File: src/rtl/peridot_phy_txd_pkg.sv
// Shared UART PHY constants and divisor helper for peridot_phy_txd.
// The same constants are used by the matching receiver PHY.
package peridot_phy_txd_pkg;

    localparam int   UART_FRAME_BITS = 10;
    localparam int   UART_DIV_WIDTH  = 12;
    localparam logic UART_IDLE_LEVEL = 1'b1;

    typedef logic [UART_DIV_WIDTH-1:0] div_t;
    typedef logic [3:0]                bitcnt_t;

    // Clocks per bit minus one; the result must fit 1..4095.
    function automatic int uart_divnum(input int clock_frequency, input int uart_baudrate);
        return clock_frequency / uart_baudrate - 1;
    endfunction

endpackage

File: src/rtl/peridot_phy_txd.sv
// 8N1 UART transmitter PHY with an Avalon-ST ready/valid byte sink.
// Define PERIDOT_PHY_TXD_HOLDBUF_EN to add a one-entry holding buffer ahead of the shifter.
module peridot_phy_txd
    import peridot_phy_txd_pkg::*;
#(
    parameter int CLOCK_FREQUENCY = 50000000,
    parameter int UART_BAUDRATE   = 115200
) (
    input  logic       clk,
    input  logic       reset_n,
    output logic       in_ready,
    input  logic       in_valid,
    input  logic [7:0] in_data,
    output logic       txd
);

    localparam div_t CLOCK_DIVNUM = div_t'(uart_divnum(CLOCK_FREQUENCY, UART_BAUDRATE));

    // Handshake: a byte transfers on any rising clk edge where in_valid && in_ready;
    // in_data is sampled only on that edge and in_valid may change freely otherwise.
    bitcnt_t    r_bitcnt;
    div_t       r_divcnt;
    logic [7:0] r_shift;
    logic       r_txd;

    logic       w_frame_end;
    logic       w_shift_free;
    logic       w_accept;
    logic       w_load;
    logic [7:0] w_load_data;

    assign w_frame_end  = (r_bitcnt == 4'd1) && (r_divcnt == '0);
    assign w_shift_free = (r_bitcnt == 4'd0) || w_frame_end;
    assign w_accept     = in_valid && in_ready;
    assign txd          = r_txd;

`ifdef PERIDOT_PHY_TXD_HOLDBUF_EN
    logic       r_hold_full;
    logic [7:0] r_hold_data;

    assign in_ready    = !r_hold_full;
    assign w_load      = w_shift_free && (r_hold_full || w_accept);
    assign w_load_data = r_hold_full ? r_hold_data : in_data;

    // A byte accepted while the shifter is free bypasses the buffer entirely.
    always_ff @(posedge clk or negedge reset_n) begin
        if (!reset_n) begin
            r_hold_full <= 1'b0;
            r_hold_data <= 8'h00;
        end else if (w_accept && !w_shift_free) begin
            r_hold_full <= 1'b1;
            r_hold_data <= in_data;
        end else if (w_shift_free && r_hold_full) begin
            r_hold_full <= 1'b0;
        end
    end
`else
    assign in_ready    = w_shift_free;
    assign w_load      = w_accept;
    assign w_load_data = in_data;
`endif

    // A new load at the end-of-frame point takes priority over returning to idle.
    always_ff @(posedge clk or negedge reset_n) begin
        if (!reset_n) begin
            r_bitcnt <= 4'd0;
            r_divcnt <= '0;
            r_shift  <= 8'hFF;
            r_txd    <= UART_IDLE_LEVEL;
        end else if (w_load) begin
            r_shift  <= w_load_data;
            r_txd    <= ~UART_IDLE_LEVEL;
            r_bitcnt <= bitcnt_t'(UART_FRAME_BITS);
            r_divcnt <= CLOCK_DIVNUM;
        end else if (r_bitcnt != 4'd0) begin
            if (r_divcnt == '0) begin
                r_divcnt <= CLOCK_DIVNUM;
                r_bitcnt <= r_bitcnt - 4'd1;
                if (r_bitcnt >= 4'd3) begin
                    r_txd   <= r_shift[0];
                    r_shift <= {1'b1, r_shift[7:1]};
                end else if (r_bitcnt == 4'd2) begin
                    r_txd <= UART_IDLE_LEVEL;
                end
            end else begin
                r_divcnt <= r_divcnt - div_t'(1);
            end
        end
    end

endmodule

File: config.mk
export PLATFORM = ihp-sg13g2
export DESIGN_NAME = peridot_phy_txd
export DESIGN_NICKNAME = d
export VERILOG_FILES = /design/src/rtl/peridot_phy_txd_pkg.sv /design/src/rtl/peridot_phy_txd.sv
export SDC_FILE = /design/constraint.sdc
export NUM_CORES = 1
export LEC_CHECK = 0
export ABC_AREA = 1
export BUFFER_PORTS_ARGS = -buffer_cell sg13g2_buf_2
export CAP_MARGIN = 20
export CORE_UTILIZATION = 25
export DETAILED_ROUTE_END_ITERATION = 8
export GPL_TIMING_DRIVEN = 0
export PLACE_DENSITY = 0.43
export RECOVER_POWER = 100
export SETUP_SLACK_MARGIN = 0.5
export SLEW_MARGIN = 30
export SYNTH_ARGS = -nofsm -noshare
export SYNTH_HDL_FRONTEND = slang
export SYNTH_SLANG_ARGS = --single-unit
File: constraint.sdc
create_clock -name clk -period 1.3 [get_ports clk]
set_input_delay 0.26 -clock clk [delete_from_list [all_inputs] [get_ports clk]]
set_output_delay 0.26 -clock clk [all_outputs]
set_load 0.005 [all_outputs]
==> results of run 1 <==
==> worst paths after layout <==
kind / start / to / slack (ns) / cells past startpoint
worst min register to register: r_shift[2]$_DFFE_PN1P_ / r_shift[2]$_DFFE_PN1P_ / 0.30 / 2
worst max-delay path: r_divcnt[4]$_DFFE_PN0P_ / r_bitcnt[0]$_DFFE_PN0P_ / 0.13 / 13
worst min-delay path: in_data[7] / r_shift[7]$_DFFE_PN1P_ / 0.20 / 2
worst max register to register: r_divcnt[4]$_DFFE_PN0P_ / r_bitcnt[0]$_DFFE_PN0P_ / 0.13 / 13
max in group asynchronous: reset_n / r_divcnt[10]$_DFFE_PN0P_ / 0.66 / 3
min in group asynchronous: reset_n / r_shift[3]$_DFFE_PN1P_ / 0.52 / 3
==> timing repair <==
item,in CTS,in global routing
setup endpoints to repair,26,26
endpoints found under the hold margin,0,0
hold buffers,0,0
cloned,0,0
pin swaps,13,5
gates resized for setup,29,10
setup buffers,20,6
==> metrics by stage <==
stage | cells | utilization (%) | cell area (sq um) | power, uW
after floorplan | 140 | - | 2310 | 2050
after global placement | 152 | 28.1 | 2420 | 2170
after detailed placement | 160 | 28.8 | 2480 | 2200
after CTS | 188 | 34.0 | 2930 | 2640
after global routing | 194 | 34.2 | 2950 | 2800
final | 194 | 34.2 | 2950 | 2640
==> registers in the layout (all words and copies together) (netlist names) <==
name / cells
r_divcnt: 12
txd: 1
r_bitcnt: 4
r_shift: 8
==> power breakdown <==
group	switching, uW	internal [uW]	total [uW]
Sequential	139	1520	1660
Combinational	305	348	653
Clock	178	149	327
Total	622	2020	2640
==> kinds of logic after synthesis <==
logic type | count (synthesis)
AND/OR/NAND/NOR | 79
flip-flops | 25
AO/OA/AOI/OAI | 18
buffers and inverters | 15
XOR/XNOR | 3
==> layout by cell type, fill, tap and decap left out, types with 3 or more instances in the layout <==
cell type,netlist,routed
nor2_1,8,7
buf_16,0,3
buf_2,0,12
nand2_1,26,22
nand2_2,5,9
buf_4,2,6
dfrbpq_1,25,15
nor2_2,9,10
buf_8,2,5
o21ai_1,6,6
buf_1,0,29
a21oi_1,11,10
nand3_1,18,18
inv_1,6,9
dfrbpq_2,0,10
or2_1,3,3
==> cells in the mapped netlist (2+ instances only) <==
cell / count
buf_8: 2
nor2_1: 8
nand2b_1: 2
dfrbpq_1: 25
o21ai_1: 6
inv_4: 2
inv_2: 3
nand2_2: 5
buf_4: 2
nor2b_2: 2
inv_1: 6
a21oi_1: 11
nand2_1: 26
or2_1: 3
nor2_2: 9
xor2_1: 2
nand3_1: 18
==> layout make-up <==
cell class	count	area, sq um	share of cell area (%)
clock buffers	5	72.6	2.46
inverters	11	87.1	2.95
multi-input cells	100	943	32.0
clock inverters	3	16.3	0.554
repair buffers	46	503	17.0
flip-flops and latches	25	1240	42.1
plain buffers	4	85.3	2.89
==> layer usage <==
metal / up-vias / part of all wire, % / global-route usage, %
Metal1: 585 / - / -
Metal2: 465 / 56 / 8.62
Metal5: - / 0 / 0
Metal4: 0 / 0.54 / 0.0818
Metal3: 8 / 44 / 5.59
==> summary.txt, run 1 <==
Worst setup path
  • Cell family with most CP delay: buffers and inverters
  • Cell chain of the critical path: nor2_2 -> nand2_2 -> nor2_2 -> nand2_1 -> nand2_2 -> buf_1 -> buf_1 -> buf_1 -> buf_1 -> buf_1 -> buf_1 -> buf_1 -> o21ai_1
  • Crit start category: flip-flop
  • Slowest stage cell, crit path: dfrbpq_2
  • Critical Path RT: between 1 and 1.5 ns
  • CP peak stage delay: ~0.19 ns
  • Critical path buffers and inverters: 7
  • Critical path endpoint category: flip-flop
  • CP most frequent cell: buf_1
  • Worst Path Max Fanout: 3
  • Worst EP arrival: 1.25 ns
  • Kind of critical path: flip-flop to flip-flop

Power
  • Pwr/cell area: approximately 900 mW/mm^2
  • Peak supply drop: about 25 mV
  • Leakage: 0.369 uW

Global routing
  • Vias in the first global route: between 1k and 1.5k
  • Global Route Usage Sum: under 10%
  • Initial antenna violation count: 0
  • Largest net degree at the start of global routing: 9
  • Global-route wire length before repair: about 6.7 mm
  • Total grt overflow: 0

Timing
  • Period Utilization, post-route: between 90% and 100%
  • Max-fanout violation count: 0
  • Least-Margin Pin Slew: about 0.24 ns
  • Max Clock Skew: between 0.003 and 0.004 ns
  • Fmax: about 850 MHz
  • RSZ-0062 raised after global routing: yes
  • Setup WS post-layout: ~0.13 ns
  • Fin Setup TNS: 0 ns
  • Final Hold Slack: between 0.2 and 0.25 ns
  • Relative slew slack: between 90 and 100%
  • Min Clock Period, post-route: roughly 1.2 ns
  • Finish-stage setup viols: 0
  • Final Slew Violations: 0
  • Hold Vio Cnt, Final: 0

Yosys
  • Complex-gate fraction of the synthesized area: under 10%
  • Mux cell area share after synthesis: 0%
  • Most area-consuming cells after synthesis: dfrbpq_1 53%, nand2_1 8.2%, nand3_1 7.1%
  • Syn Nets: 151
  • Synth top area share: 53.4%
  • Cell area after synthesis: between 0.002 and 0.0025 sq mm
  • Seq/Total Area, Yosys: 53.4%
  • XOR/XNOR Fraction of Synth Area: approximately 1.9%
  • Warnings from Yosys: 1
  • Synth unique cells: 25
  • Main synth FF type: dfrbpq_1
  • Largest family of logic cells by synthesized area: simple AND/OR/NAND/NOR gates
  • Post-Syn Instances: between 100 and 150
  • Area leader, netlist: dfrbpq_1
  • #FFs+latches synth: 25
  • Post-synthesis simple-gate area fraction: a little under a third
  • Mean Syn Cell Area: around 16 sq um

Final layout
  • # diodes: 0
  • P&R area growth vs syn: 28.7%
  • Fillers: between 500 and 600
  • Fraction of layout cells with a size suffix above 1: roughly 34%
  • Final nets: between 200 and 250

Detailed routing
  • DRC Markers: 0
  • Detailed-routed wire length on Metal3: about 1.8 mm
  • Metal2 WL: between 2 and 2.5 mm
  • DRT Pass-1 Iters: 4
  • Drt initial violations: ~70
  • Total routed wirelength: ~4.1 mm
  • WL Metal4: 22 microns
  • Vias: approximately 1.1k
  • Via/cell ratio: 5.45
  • Routed len/inst: roughly 21 microns
  • Detail Route Antenna Nets: 0

Floorplanning
  • Initial Util: 26.6%
  • # rows: 24
  • Ports: 13
  • Area of the core: 0.00862 sq mm
  • Die height: approximately 130 microns
  • DIE AREA: around 0.017 sq mm
  • Die X: around 130 microns
  • Tap Count: 0

Place
  • DP Wirelength: ~3 mm
  • Port bufs: 12
  • GP Congestion: 0.468
  • Pre-CTS setup slack: -0.00561 ns

Hold path
  • Hold Path Class: input pin to flip-flop

Clock tree
  • Clk sink count: 25
  • Clk root buf: buf_4
  • H-tree depth: 2
  • CTS tree: done
  • Longest Clk Path Bufs: 2
  • CTS Buf Count: 5
  • Clock-pin slew on the worst setup and hold paths: about 0.050 ns
  • Clk Latency, worst-skew pair: 0.19 ns

Outcome
  • Status: finished, final reports clean

Job
  • Maxcap violations: 0
(Power assumes the default switching activity.)
==> inputs of run 2 (changes only) <==
--- a/config.mk
+++ b/config.mk
@@ -11,9 +11,8 @@
 export CORE_UTILIZATION = 25
 export DETAILED_ROUTE_END_ITERATION = 8
 export GPL_TIMING_DRIVEN = 0
-export PLACE_DENSITY = 0.43
+export PLACE_DENSITY = 0.51
 export RECOVER_POWER = 100
-export SETUP_SLACK_MARGIN = 0.5
 export SLEW_MARGIN = 30
 export SYNTH_ARGS = -nofsm -noshare
 export SYNTH_HDL_FRONTEND = slang
==> run 2 against run 1 <==
Against the previous run: worst setup slack better by 0.0096 ns; clock-buffer cell count unchanged; global-route usage down 0.33 points; critical endpoint is now r_shift[6]$_DFFE_PN1P_; highest routed layer unchanged.
==> summary.txt, run 2 (synthesis gave the netlist of run 1 again) <==
Outcome
  • Status: finished, final reports clean

Detailed routing
  • Drt initial violations: 33
  • Routed len/inst: about 22 microns
  • Via/cell ratio: 5.75
  • Total routed wirelength: roughly 3.7 mm
  • Vias: between 900 and 1k
  • DRT Pass-1 Iters: 4
  • DRC Markers: 0
  • Detail Route Antenna Nets: 0

Timing
  • Setup WS post-layout: 0.139 ns
  • Max-fanout violation count: 0
  • Least-Margin Pin Slew: about 0.24 ns
  • Fin Setup TNS: 0 ns
  • Final Slew Violations: 0
  • Hold Vio Cnt, Final: 0
  • Min Clock Period, post-route: 1.16 ns
  • Finish-stage setup viols: 0
  • RSZ-0062 raised after global routing: no
  • Fmax: around 860 MHz
  • Period Utilization, post-route: between 80% and 90%
  • Final Hold Slack: roughly 0.2 ns
  • Relative slew slack: roughly nine tenths
  • Max Clock Skew: 0.00230 ns

Global routing
  • Total grt overflow: 0
  • Largest net degree at the start of global routing: 9
  • Initial antenna violation count: 0
  • Global Route Usage Sum: between 3 and 4%
  • Vias in the first global route: between 1k and 1.5k
  • Global-route wire length before repair: about 6 mm

Floorplanning
  • Area of the core: ~0.0086 sq mm
  • Ports: 13
  • Die X: around 130 microns
  • Tap Count: 0
  • Die height: approximately 130 microns
  • # rows: 24
  • DIE AREA: between 0.015 and 0.02 sq mm
  • Initial Util: 26.6%

Clock tree
  • Clk Latency, worst-skew pair: about 0.19 ns
  • Clk root buf: buf_4
  • Longest Clk Path Bufs: 2
  • CTS Buf Count: 5
  • H-tree depth: 2
  • Cts hold-fix bufs: 0
  • Clk sink count: 25
  • CTS tree: done
  • Clock-pin slew on the worst setup and hold paths: 0.05 ns

Power
  • Pwr/cell area: 960 mW/mm^2
  • Peak supply drop: 5.58 mV
  • Leakage: between 0.3 and 0.4 uW

Worst setup path
  • CP peak stage delay: about 0.21 ns
  • Crit start category: flip-flop
  • Critical path buffers and inverters: 4
  • Critical path endpoint category: flip-flop
  • Critical Path RT: between 1 and 1.5 ns
  • Cell chain of the critical path: inv_4 -> nand2_2 -> nor2_2 -> nand3_1 -> nor2b_2 -> buf_8 -> buf_2 -> inv_4 -> nand3b_1 -> nor2b_2
  • Worst Path Max Fanout: 8
  • Worst EP arrival: roughly 1.2 ns
  • Kind of critical path: flip-flop to flip-flop
  • Slowest stage cell, crit path: dfrbpq_1
  • Cell family with most CP delay: simple AND/OR/NAND/NOR gates

Final layout
  • Post-Layout Cell Count: between 150 and 200
  • Max FFs per register: 12
  • # diodes: 0
  • Most frequent cells in the layout: 26 x nand2_1, 23 x dfrbpq_1, 18 x nand3_1, 13 x buf_2, 11 x a21oi_1
  • Biggest regs: r_divcnt: 12 flops, r_shift: 8 flops, r_bitcnt: 4 flops
  • Commonest non-fill, non-tap cell in the layout: nand2_1
  • P&R area growth vs syn: 12.8%
  • Final nets: 182
  • Fraction of layout cells with a size suffix above 1: a little over a quarter
  • Largest reg by FF count: r_divcnt

Place
  • Placed insts: 159
  • Pre-CTS setup slack: -0.0120 ns
  • DP Wirelength: approximately 2.8 mm
  • Port bufs: 12
  • GP Congestion: 0.472

Hold path
  • Hold Path Class: input pin to flip-flop

Job
  • Maxcap violations: 0
[run 2: cell count changes in the layout (fill, tap and decap cells not counted), sizes merged]
| cell | previous run | this run |
|---|---|---|
| buf | 55 | 33 |
[run 2: path summary, 6_finish.rpt]
kind                       slack (ns)                  endpoint                      from  cells after the start
max reg2reg                      0.14    r_shift[6]$_DFFE_PN1P_   r_divcnt[1]$_DFFE_PN0P_                     10
min in group asynchronous        0.35   r_divcnt[8]$_DFFE_PN0P_                   reset_n                      2
max                              0.14    r_shift[6]$_DFFE_PN1P_   r_divcnt[1]$_DFFE_PN0P_                     10
min                              0.20    r_shift[7]$_DFFE_PN1P_                in_data[7]                      2
min reg2reg                      0.30  r_divcnt[11]$_DFFE_PN0P_  r_divcnt[11]$_DFFE_PN0P_                      1
max in group asynchronous        0.38  r_divcnt[10]$_DFFE_PN0P_                   reset_n                      4
[run 2: final cells by class]
type	count	area [sq um]
buffer	4	76.2
clock inverter	3	16.3
multi-input combinational	100	911
fill	597	6040
sequential	25	1230
timing repair buffer	24	205
inverter	11	76.2
clock buffer	5	72.6
[run 2: layer usage]
layer   vias to the layer above  track usage (%)  wire length (microns)
Metal1                      542                -                      -
Metal2                      441             7.34                   1950
Metal3                        6             5.44                   1770
Metal4                        0                0                     15
Metal5                        -                0                      0
[run 2: timing repair]
item,in CTS,in global routing
setup buffers,0,5
gates resized for setup,1,5
cloned,0,0
endpoints found under the hold margin,0,0
setup endpoints to repair,3,16
[run 2: per-stage QoR]
step	util, %	cell area [sq um]	power, uW
floorplan	-	2290	2020
global placement	27.8	2400	2130
detailed placement	28.4	2450	2170
CTS	29.5	2540	2490
global route	30.0	2590	2620
finish	30.0	2590	2480
[run 2: power breakdown]
part           switching, uW  internal [uW]
clock network            177            149
logic                    255            257
registers                142           1500
